===== src/rtl/run_control_pkg.sv =====
// Shared definitions for the running-man controller and its datapath:
// sequencing states, motion phases, default geometry and colour codes.
package run_control_pkg;

    typedef enum logic [2:0] {
        ST_IDLE,
        ST_FLOORS,
        ST_WAIT,
        ST_ERASE,
        ST_UPDATE,
        ST_LOAD,
        ST_DRAW
    } state_t;

    typedef enum logic [1:0] {
        PH_GROUND,
        PH_RISE,
        PH_FALL
    } phase_t;

    // Default geometry and timing
    localparam int DEF_FRAME_CYCLES = 833333;
    localparam int DEF_X_POS        = 30;
    localparam int DEF_GROUND_Y     = 108;
    localparam int DEF_JUMP_HEIGHT  = 20;

    // Screen limits
    localparam int SCREEN_W = 160;
    localparam int SCREEN_H = 120;

    // Colour codes shared with the pixel datapath
    localparam logic [2:0] COLOR_BG    = 3'b000;
    localparam logic [2:0] COLOR_FLOOR = 3'b010;
    localparam logic [2:0] COLOR_MAN   = 3'b111;

    // Counter width that stays legal for a 1-cycle frame
    function automatic int cnt_width(input int n);
        return (n > 1) ? $clog2(n) : 1;
    endfunction

endpackage


===== src/rtl/run_control_frame_timer.sv =====
// Free-running frame counter; frame_tick is high in the last cycle of
// every frame, i.e. in the cycle the counter wraps back to zero.
module run_control_frame_timer
    import run_control_pkg::*;
#(
    parameter int FRAME_CYCLES = DEF_FRAME_CYCLES
) (
    input  logic clk,
    input  logic reset,
    output logic frame_tick
);

    localparam int CNT_W = cnt_width(FRAME_CYCLES);
    localparam logic [CNT_W-1:0] LAST = CNT_W'(FRAME_CYCLES - 1);

    logic [CNT_W-1:0] count_reg;

    // Count 0..FRAME_CYCLES-1 and wrap
    always_ff @(posedge clk) begin
        if (reset) begin
            count_reg <= '0;
        end else if (count_reg == LAST) begin
            count_reg <= '0;
        end else begin
            count_reg <= count_reg + CNT_W'(1);
        end
    end

    assign frame_tick = (count_reg == LAST);

endmodule


===== src/rtl/run_control.sv =====
// Pass sequencer and per-frame motion controller for the running man.
// Orders floor / draw / erase passes, steps the jump arc once per frame
// and hands the new pose to the datapath between erase and draw.
module run_control
    import run_control_pkg::*;
#(
    parameter int FRAME_CYCLES = DEF_FRAME_CYCLES,
    parameter int X_POS        = DEF_X_POS,
    parameter int GROUND_Y     = DEF_GROUND_Y,
    parameter int JUMP_HEIGHT  = DEF_JUMP_HEIGHT
) (
    input  logic       clk,
    input  logic       reset,
    input  logic       jump_key,
    input  logic       crouch_key,
    input  logic       draw_floors_finish,
    input  logic       draw_man_finish,
    input  logic       erase_finish,
    output logic       drawing_floors,
    output logic       draw_man,
    output logic       erase,
    output logic       plot,
    output logic       ld_x,
    output logic       ld_y,
    output logic       ld_man_style,
    output logic [7:0] x_in,
    output logic [6:0] y_in,
    output logic       man_style
);

    localparam logic [6:0] GROUND_ROW = 7'(GROUND_Y);
    localparam logic [4:0] LAST_RISE  = 5'(JUMP_HEIGHT - 1);
    localparam logic [7:0] COLUMN     = 8'(X_POS);

    state_t     state_reg, state_next;
    phase_t     phase_reg, phase_next;
    logic [6:0] pos_y_reg, pos_y_next;
    logic [4:0] jump_cnt_reg, jump_cnt_next;
    logic       style_reg, style_next;
    logic       frame_pending_reg;
    logic       frame_tick;
    logic       pending_clear;
    logic       floors_reg, draw_reg, erase_reg, ld_reg;

    run_control_frame_timer #(
        .FRAME_CYCLES(FRAME_CYCLES)
    ) u_frame_timer (
        .clk       (clk),
        .reset     (reset),
        .frame_tick(frame_tick)
    );

    // A tick always wins over the clear so a frame is never lost
    always_ff @(posedge clk) begin
        if (reset) begin
            frame_pending_reg <= 1'b0;
        end else if (frame_tick) begin
            frame_pending_reg <= 1'b1;
        end else if (pending_clear) begin
            frame_pending_reg <= 1'b0;
        end
    end

    // Sequencer state register
    always_ff @(posedge clk) begin
        if (reset) begin
            state_reg <= ST_IDLE;
        end else begin
            state_reg <= state_next;
        end
    end

    // Next-state logic; only the finish flag of the current pass matters
    always_comb begin
        state_next    = state_reg;
        pending_clear = 1'b0;
        case (state_reg)
            ST_IDLE:   state_next = ST_FLOORS;
            ST_FLOORS: if (draw_floors_finish) state_next = ST_LOAD;
            ST_LOAD:   state_next = ST_DRAW;
            ST_DRAW:   if (draw_man_finish) state_next = ST_WAIT;
            ST_WAIT: begin
                if (frame_pending_reg) begin
                    state_next    = ST_ERASE;
                    pending_clear = 1'b1;
                end
            end
            ST_ERASE:  if (erase_finish) state_next = ST_UPDATE;
            ST_UPDATE: state_next = ST_LOAD;
            default:   state_next = ST_IDLE;
        endcase
    end

    // Registered Moore requests and load strobe, aligned with the state register
    always_ff @(posedge clk) begin
        if (reset) begin
            floors_reg <= 1'b0;
            draw_reg   <= 1'b0;
            erase_reg  <= 1'b0;
            ld_reg     <= 1'b0;
        end else begin
            floors_reg <= (state_next == ST_FLOORS);
            draw_reg   <= (state_next == ST_DRAW);
            erase_reg  <= (state_next == ST_ERASE);
            ld_reg     <= (state_next == ST_LOAD);
        end
    end

    // One motion step: jump arc and crouch pose from the sampled keys
    always_comb begin
        phase_next    = phase_reg;
        pos_y_next    = pos_y_reg;
        jump_cnt_next = jump_cnt_reg;
        style_next    = 1'b1;
        case (phase_reg)
            PH_GROUND: begin
                if (jump_key) begin
                    pos_y_next    = pos_y_reg - 7'd1;
                    jump_cnt_next = 5'd0;
                    // a one-row jump peaks immediately
                    phase_next    = (LAST_RISE == 5'd0) ? PH_FALL : PH_RISE;
                end else if (crouch_key) begin
                    style_next = 1'b0;
                end
            end
            PH_RISE: begin
                pos_y_next    = pos_y_reg - 7'd1;
                jump_cnt_next = jump_cnt_reg + 5'd1;
                if (jump_cnt_reg + 5'd1 >= LAST_RISE) begin
                    phase_next = PH_FALL;
                end
            end
            PH_FALL: begin
                if (pos_y_reg + 7'd1 >= GROUND_ROW) begin
                    pos_y_next = GROUND_ROW;
                    phase_next = PH_GROUND;
                end else begin
                    pos_y_next = pos_y_reg + 7'd1;
                end
            end
            default: begin
                phase_next = PH_GROUND;
                pos_y_next = GROUND_ROW;
            end
        endcase
    end

    // Motion registers advance only in UPDATE and hold through LOAD/DRAW/ERASE
    always_ff @(posedge clk) begin
        if (reset) begin
            phase_reg    <= PH_GROUND;
            pos_y_reg    <= GROUND_ROW;
            jump_cnt_reg <= 5'd0;
            style_reg    <= 1'b1;
        end else if (state_reg == ST_UPDATE) begin
            phase_reg    <= phase_next;
            pos_y_reg    <= pos_y_next;
            jump_cnt_reg <= jump_cnt_next;
            style_reg    <= style_next;
        end
    end

    assign drawing_floors = floors_reg;
    assign draw_man       = draw_reg;
    assign erase          = erase_reg;
    assign plot           = floors_reg | draw_reg | erase_reg;
    assign ld_x           = ld_reg;
    assign ld_y           = ld_reg;
    assign ld_man_style   = ld_reg;
    assign x_in           = COLUMN;
    assign y_in           = pos_y_reg;
    assign man_style      = style_reg;

endmodule


===== config.mk =====
export PLATFORM = asap7
export DESIGN_NAME = run_control
export DESIGN_NICKNAME = d
export VERILOG_FILES = /design/src/rtl/run_control_pkg.sv /design/src/rtl/run_control_frame_timer.sv /design/src/rtl/run_control.sv
export SDC_FILE = /design/constraint.sdc
export NUM_CORES = 1
export LEC_CHECK = 0
export ABC_AREA = 1
export BUFFER_PORTS_ARGS = -buffer_cell BUFx4_ASAP7_75t_R
export CAP_MARGIN = 20
export CORE_MARGIN = 1.2
export CORE_UTILIZATION = 54
export CORNER = BC
export DETAILED_ROUTE_END_ITERATION = 10
export PLACE_DENSITY = 0.78
export SETUP_SLACK_MARGIN = 50.0
export SLEW_MARGIN = 20
export SYNTH_ARGS = -nofsm -noshare
export SYNTH_HDL_FRONTEND = slang
export SYNTH_HIERARCHICAL = 1
export SYNTH_MINIMUM_KEEP_SIZE = 0
export SYNTH_SLANG_ARGS = --single-unit

===== constraint.sdc =====
# times in ps, capacitances in fF
create_clock -name clk -period 190 [get_ports clk]
set_clock_uncertainty 10 [all_clocks]
set_input_delay 38 -clock clk [delete_from_list [all_inputs] [get_ports clk]]
set_output_delay 38 -clock clk [all_outputs]
set_load 2 [all_outputs]

## After elaboration in Yosys (flattened, before gate mapping)

Index checks and enable logic that the tools add are counted.

- Logic and storage cells: 64
- Output and inout port bits: 23
- Flip-flop bits (word level): 43
- Input bits: 7

- Bitwise logic cells: 2
- Equal/unequal tests: 16
- Reductions and logical operators: 8
- Add/sub/neg operators: 4
- Mux-type cells: 21
- Magnitude comparators: 2

Operator list:

| operator | number |
|---|---|
| $pmux W3 S7 | 1 |
| $pmux W7 S3 | 1 |
| $add A20 B1 Y20 const B | 1 |
| $eq A20 B20 Y1 const B | 1 |
| $eq A3 B3 Y1 const B | 5 |
| $mux W7 | 2 |
| $mux W3 | 4 |
| $pmux W5 S2 | 1 |
| $eq A3 B2 Y1 const B | 3 |
| $add A7 B1 Y7 const B | 1 |
| $ge A7 B7 Y1 const B | 1 |
| $mux W1 | 7 |
| $sub A7 B1 Y7 const B | 1 |
| $eq A3 B1 Y1 const B | 2 |
| $mux W2 | 3 |
| $ne A2 B2 Y1 const B | 3 |
| $pmux W2 S3 | 1 |
| $add A5 B1 Y5 const B | 1 |
| $ge A5 B5 Y1 const B | 1 |
| $mux W5 | 1 |
| $reduce_and A4 Y1 | 1 |
| $reduce_bool A2 Y1 | 2 |
| $logic_not A3 Y1 | 1 |
| $reduce_and A3 Y1 | 1 |
| 6 further kinds | 7 |

## Depth between registers and ports, before layout

Gate-level depths: netlist of the first run.

- Depth in word-level cells: 4
- Gate-level depth with buffers: 9
- Mapped depth without buffers: 8

## Hierarchy

Netlist of the first run, hierarchy kept.

Modules (own cells, without submodules):

| module | cells an instance | area an instance (um^2) | sequential area each (um^2) | instances |
|---|---|---|---|---|
| run_control | 197 | 21.987 | 6.707 | 1 |
| run_control_frame_timer | 149 | 19.362 | 5.832 | 1 |

## Worst setup path before layout of the first run

No wires, ideal clock.

- Kind: flip-flop to flip-flop
- Start point: register pos_y_reg[0] (netlist: y_in[0])
- End point: register phase_reg[0]
- Clock period less this slack: 197.4 ps
- Arrival: 178.0 ps
- Required time: 170.7 ps
- Setup slack: -7.4 ps
- Setup time: 9.3 ps
- Buffers on the path: 0
- Stages on the path, launching flop included: 8
- Path through: DFFHQNx1 -> NOR2x2 -> NAND2x2 -> XOR2x2 -> OAI21x1 -> OAI21x1 -> AND3x1 -> NOR2x1

- Word-level cells in the longest chain between the ends: 4

Ends and longest elaborated chain:

| item | line | source |
|---|---|---|
| from (decl) | run_control.sv:37 | `logic [6:0] pos_y_reg, pos_y_next;` |
| from (signal assigned) | run_control.sv:157 | `pos_y_reg <= pos_y_next;` |
| $add A7 B1 Y7 | run_control.sv:134 | `if (pos_y_reg + 7'd1 >= GROUND_ROW) begin` |
| $ge A7 B7 Y1 | run_control.sv:134 |  |
| $ne A2 B2 Y1 (no source line) | -- |  |
| $reduce_and A4 Y1 (no source line) | -- |  |
| to (signal assigned) | run_control.sv:156 | `phase_reg <= phase_next;` |
| to (decl) | run_control.sv:36 | `phase_t phase_reg, phase_next;` |

Every way passes these cells.
A chain may end at the register's enable or synchronous reset.

## Final worst setup path of the first run

- Start point: register pos_y_reg[2] (netlist: y_in[2])
- End point: register pos_y_reg[0] (netlist: y_in[0])

- Word-level cells in the longest chain between the ends: 4

Ends and longest elaborated chain:

| item | line | source |
|---|---|---|
| $add A7 B1 Y7 | run_control.sv:134 |  |
| $ge A7 B7 Y1 | run_control.sv:134 |  |
| $mux W7 | run_control.sv:134 |  |
| $pmux W7 S3 | run_control.sv:115 | `case (phase_reg)` |

Every way passes these cells.

==> flow_summary.json, run 1 <==
{
  "synth_common_cells": "NOR2x1 (54), INVx1 (51), DFFHQNx1 (43), NAND2x1 (34), AOI21x1 (18)",
  "wl_m4_um": 42,
  "firstDrtPassIters": 4,
  "stdcell_area_um2": 55.6,
  "critPathRequiredTime_ps": 216,
  "wl_m2_um": 287,
  "post_drt_wl_per_cell_um": 1.51,
  "slew_headroom": 0.833,
  "cts.sinks": 43,
  "peakVddDrop_mv": 5.66,
  "crit_fanout": 4,
  "p_sw_w": 0.000208,
  "synthFlopType": "DFFHQNx1",
  "critPathKind": "flip-flop to flip-flop",
  "ant_nets": 0,
  "cts.path.max_buffers": 2,
  "grt_usage": 0.0775,
  "slowest_stage": "DFFHQNx1",
  "vias": 2991,
  "place.port_buffers": 21,
  "hold_violations": 0,
  "viasPerCell": 5.86,
  "post_synth_num_cell_types": 33,
  "path_buf_inv": 3,
  "cts_tree": "done",
  "die-width_um": 11.2,
  "drt-total-wl_um": 768,
  "rsz0062_at_grt": "yes",
  "hpwl_um": 508,
  "diodes": 0,
  "finalCritPeriodShare": 0.989,
  "synth-seq-area-share": 0.303,
  "remaining_drc_errors": 0,
  "dp_slack_ps": 0.954,
  "power.leakage_nw": 43.9,
  "largest_register_ffs": 20,
  "outcome": "finished, final reports clean",
  "core_um2": 72.8,
  "cap_viol_max_count": 0,
  "clk_latency_ps": 42,
  "endpoint_kind": "flip-flop",
  "cp_cell_sequence": "BUFx3, INVx3, AOI21x1, NOR3x1, OAI21x1, OAI21x1, BUFx6f, NAND2x1, AO21x1",
  "boundaryPins": 30,
  "share_seq_of_total_power": 0.485,
  "cts_buffers": 5,
  "worstSetupStartpointType": "flip-flop",
  "clockPowerShare": 0.315,
  "grt_max_degree": 18,
  "power_frac_comb": 0.200,
  "hp-class": "input port to flip-flop",
  "synth_seq_cells": 43,
  "ff2ff_path_depth": 9,
  "fmax_mhz": 5320,
  "final_nets": 454,
  "syn-cell-area_um2": 41.3,
  "globalRouteOverflowTotal": 0,
  "cp.arrival_ps": 214,
  "dpl_cell_area_um2": 46.4,
  "post-synth-top-area-fraction": 0.303,
  "setup_slack_ps": 2.00,
  "path_delay_family": "compound AO/OA/AOI/OAI gates",
  "die_h_um": 11.2,
  "htree_levels": 2,
  "die_area_um2": 124,
  "internal-power_w": 0.000543,
  "yosys_warnings": 33,
  "async_flop_share": 0,
  "total_power_w": 0.000751,
  "synth.top_cells.by_area": "DFFHQNx1 (30%), NOR2x1 (11%), NAND2x1 (7.2%)",
  "clk_pin_slew_ps": 31,
  "fin_util": 0.764,
  "drv_slew": 0,
  "grt_pass1_wl_mm": 1.28,
  "yosys.area.top_type": "DFFHQNx1",
  "start_util": 0.568,
  "avgSynthCellArea_um2": 0.120,
  "cp_common_cell": "OAI21x1",
  "synthCells": 346,
  "dr_wl_m3_um": 421,
  "yosysMostFrequentCell": "NOR2x1",
  "top_layer": "M5",
  "power_density_nw_per_um2": 13500,
  "place_congestion": 0.556,
  "cts_root_buffer": "BUFx2",
  "drive_gt1_frac": 0.504,
  "hold_depth": 2,
  "fin_crit_ps": 188,
  "crit_cells": 9,
  "drt_iter0_drc": 48,
  "hold_buffers": 0,
  "syn2layout_area_growth_pct": 34.4,
  "first_global_vias": 2929,
  "power_switching_share": 0.277,
  "rows": 31,
  "cp_slowest_stage_delay_ps": 48,
  "setup_violations": 0,
  "max_slew.worst_pin.slew_ps": 53.6
}
-- cells in the final DEF, fill, tap and decap left out, types with 2 or more instances in the layout --
cell type  Yosys  final
BUFx3          1     72
INVx1         51     37
NOR2x1        54     37
DFFHQNx1      43     31
NAND2x1       34     29
NOR2x2         7     24
BUFx6f         5     22
AOI21x1       18     18
INVx2          6     15
AND3x1        16     15
AO21x1        16     15
OAI21x1       13     13
XOR2x2        12     12
DFFHQNx2       0     12
NAND2x2        6     11
OA21x2        10     10
BUFx4          0      8
NAND3x1        9      8
INVx3          1      7
BUFx4f         0      6
OA211x2        5      5
NOR3x1         6      5
AND2x2         6      5
BUFx2         13      5
TIELOx1        1      4
TIEHIx1        1      4
OR3x1          2      2
NAND3x2        1      2
AND2x4         1      2
XNOR2x2        2      2
-- stage by stage --
| step | hold slack [ps] | std cells | setup TNS (ps) |
|---|---|---|---|
| floorplan | 32.0 | 352 | 0 |
| global placement | 36.6 | 440 | 0 |
| detailed placement | 37.2 | 440 | 0 |
| CTS | 3.07 | 497 | 0 |
| global route | 2.44 | 510 | -12.4 |
| finish | 4.17 | 510 | 0 |
-- power groups by stage --
stage / logic, W / registers, W / clock network [W]
floorplan: 0.0000904 / 0.000380 / 0
global placement: 0.000117 / 0.000378 / 0
detailed placement: 0.000118 / 0.000378 / 0
CTS: 0.000136 / 0.000364 / 0.000237
global route: 0.000156 / 0.000365 / 0.000245
finish: 0.000150 / 0.000364 / 0.000236
-- final timing paths --
path                           from                           end  slack (ps)
max            y_in[2]$_SDFFE_PP1P_          y_in[0]$_SDFFE_PP0P_           2
min                           reset  jump_cnt_reg[3]$_SDFFE_PP0P_           4
max reg2reg    y_in[2]$_SDFFE_PP1P_          y_in[0]$_SDFFE_PP0P_           2
min reg2reg  man_style$_SDFFE_PP1P_        man_style$_SDFFE_PP1P_          38
-- cell families (layout without fill, tap and decap cells) --
group                     after synthesis  count (layout)  share of synthesized area
and+or+nand+nor                       144             144                      0.357
xor gates and xnor gates               15              15                     0.0585
buffers and inverters                  79             175                      0.116
AOI/OAI and AO/OA                      63              63                      0.164
other                                   2               8                    0.00212
DFF                                    43              43                      0.303
-- metal layers --
metal	track usage	vias to the layer above
M2	0.159	1615
M4	0.0211	21
M5	0.0155	0
M6	0	0
M1	-	1254
M3	0.175	101
M7	0	-
-- area by class of cell --
| cell class | instances | area, um^2 |
|---|---|---|
| Multi-Input combinational cell | 222 | 25.7 |
| Inverter | 59 | 3.05 |
| Tap cell | 62 | 1.81 |
| Tie cell | 8 | 0.350 |
| Clock inverter | 2 | 0.146 |
| Clock buffer | 6 | 0.802 |
| Sequential cell | 43 | 12.7 |
| Fill cell | 343 | 17.2 |
| Timing Repair Buffer | 108 | 11.0 |
-- timing repair --
action / in CTS / in global routing
setup buffers: 48 / 13
gates resized for setup: 51 / 23
endpoints found under the setup margin: 56 / 57
hold endpoints to repair: 0 / 0
gates cloned: 1 / 0
pin swaps: 38 / 17
Power figures use the tool's default switching activity.
==> run 2: changes to the inputs <==
Settings changed: HOLD_SLACK_MARGIN set to 15.0.
==> run 2 against run 1 <==
Against the previous run:
- via count grew 1.1%
- power barely moved
- maximum frequency up 0.59%
- register-to-register slack barely moved
- core utilization unchanged
- first-iteration DRC count is 8.3% higher
- critical path depth unchanged
- clock power is essentially flat
- global-route usage hardly changed
- largest cell class unchanged
==> flow_summary.json, run 2 (synthesis gave the netlist of run 1 again) <==
{
  "cts_buffers": 5,
  "hp-class": "input port to flip-flop",
  "power.leakage_nw": 43.7,
  "cp_common_cell": "OAI21x1",
  "rows": 31,
  "cp.arrival_ps": 214,
  "hold_violations": 0,
  "cts_tree": "done",
  "cts.sinks": 43,
  "grt_max_degree": 18,
  "syn2layout_area_growth_pct": 34.4,
  "drv_slew": 0,
  "reg2reg_from": "y_in[2]$_SDFFE_PP1P_",
  "finalCritPeriodShare": 0.984,
  "fin_crit_ps": 187,
  "share_seq_of_total_power": 0.485,
  "final_cell_mix": "BUFx3 (71), INVx1 (37), NOR2x1 (37)",
  "largest_register_ffs": 20,
  "vias": 3025,
  "cp_slowest_stage_delay_ps": 48,
  "start_util": 0.568,
  "internal-power_w": 0.000543,
  "slowest_stage": "DFFHQNx1",
  "path_delay_family": "compound AO/OA/AOI/OAI gates",
  "rsz0062_at_grt": "yes",
  "crit_fanout": 4,
  "power_density_nw_per_um2": 13500,
  "clk_latency_ps": 41,
  "ff2ff_path_depth": 9,
  "post_drt_wl_per_cell_um": 1.54,
  "final_nets": 456,
  "total_power_w": 0.000751,
  "ant_nets": 0,
  "place_inst": 440,
  "outcome": "finished, final reports clean",
  "setup_violations": 0,
  "drt_iter0_drc": 52,
  "hpwl_um": 508,
  "critPathKind": "flip-flop to flip-flop",
  "final_cells": 512,
  "cts.path.max_buffers": 2,
  "cts_root_buffer": "BUFx2",
  "worstSetupStartpointType": "flip-flop",
  "first_global_vias": 2941,
  "startpoint": "y_in[2]$_SDFFE_PP1P_",
  "power_switching_share": 0.277,
  "die-width_um": 11.2,
  "path_buf_inv": 3,
  "slew_headroom": 0.840,
  "grt_usage": 0.0779,
  "remaining_drc_errors": 0,
  "endpoint_kind": "flip-flop",
  "diodes": 0,
  "htree_levels": 2,
  "fmax_mhz": 5350,
  "die_h_um": 11.2,
  "die_area_um2": 124,
  "clockPowerShare": 0.314,
  "crit_cells": 9,
  "viasPerCell": 5.91,
  "max_slew.worst_pin.slew_ps": 51.3,
  "final_common_cell": "BUFx3",
  "boundaryPins": 30,
  "core_um2": 72.8,
  "r2r_setup_slack_ps": 3,
  "p_sw_w": 0.000208,
  "drt-total-wl_um": 788,
  "cp_cell_sequence": "BUFx3, INVx3, AOI21x1, NOR3x1, OAI21x1, OAI21x1, BUFx6f, NAND2x1, AO21x1",
  "crit_end": "y_in[0]$_SDFFE_PP0P_",
  "critPathRequiredTime_ps": 217,
  "firstDrtPassIters": 4,
  "tns_ps": 0,
  "cap_viol_max_count": 0,
  "place.port_buffers": 21,
  "power_frac_comb": 0.200,
  "globalRouteOverflowTotal": 0,
  "drive_gt1_frac": 0.507,
  "r2r-end": "y_in[0]$_SDFFE_PP0P_",
  "fin_util": 0.764,
  "clk_pin_slew_ps": 32,
  "peakVddDrop_mv": 5.66,
  "grt_pass1_wl_mm": 1.29,
  "place_congestion": 0.556
}
[run 2: changes by cell type in the layout (fill, tap and decap cells not counted), sizes merged]
cell	previous run	this run
BUF	114	116
[run 2: worst register-to-register path: cells and delay by family, from the launching register on]
family / cells / stage delay (ps)
AND/OR/NAND/NOR: 2 / 22
flip-flops: 1 / 48
AO/OA/AOI/OAI: 4 / 54
buffers and inverters: 3 / 47
[run 2: routing by layer]
metal	global-route usage	vias up	wire length [um]
M1	-	1259	-
M2	0.160	1652	296
M3	0.176	93	437
M4	0.0211	21	37
M5	0.0155	0	16
M6	0	0	0
M7	0	-	0
[run 2: what timing repair did]
action | in CTS | in global routing
gates resized for setup | 51 | 22
endpoints found under the hold margin | 7 | 1
pin swaps | 38 | 19
hold buffers | 2 | 1
endpoints found under the setup margin | 56 | 57
cloned | 1 | 0
setup buffers | 48 | 12
[run 2: cell type report]
cell class,instances,area [um^2]
Tie cell,8,0.350
Timing Repair Buffer,110,11.2
Inverter,59,3.03
Clock buffer,6,0.802
Fill cell,340,17.2
Tap cell,62,1.81
Clock inverter,2,0.146
Sequential cell,43,12.7
Multi-Input combinational cell,222,25.6
[run 2: metrics by stage]
stage          setup WS, ps  area, um^2  hold slack [ps]
2_1_floorplan          1.58        42.3             32.0
3_3_place_gp           1.38        46.4             36.6
3_5_place_dp          0.954        46.4             37.2
4_1_cts                3.84        53.7             15.6
5_1_grt               -3.39        55.6             16.3
6_report               3.11        55.6             18.2
[run 2: power groups by stage]
stage                     Combinational, W  Clock (W)  Sequential (W)
after floorplan                  0.0000904          0        0.000380
after global placement            0.000117          0        0.000378
after detailed placement          0.000118          0        0.000378
after CTS                         0.000137   0.000237        0.000364
after global routing              0.000156   0.000245        0.000365
final                             0.000150   0.000236        0.000364
[run 2: worst min path at each step]
stage / from / end / slack [ps] / cells past startpoint
after floorplan: reset / u_frame_timer/count_reg[1]$_SDFF_PP0_ / 32 / 2
after global placement: man_style$_SDFFE_PP1P_ / man_style$_SDFFE_PP1P_ / 37 / 2
after detailed placement: man_style$_SDFFE_PP1P_ / man_style$_SDFFE_PP1P_ / 37 / 2
after CTS: crouch_key / man_style$_SDFFE_PP1P_ / 16 / 4
after global routing: reset / erase$_SDFF_PP0_ / 16 / 3
final: reset / erase$_SDFF_PP0_ / 18 / 3
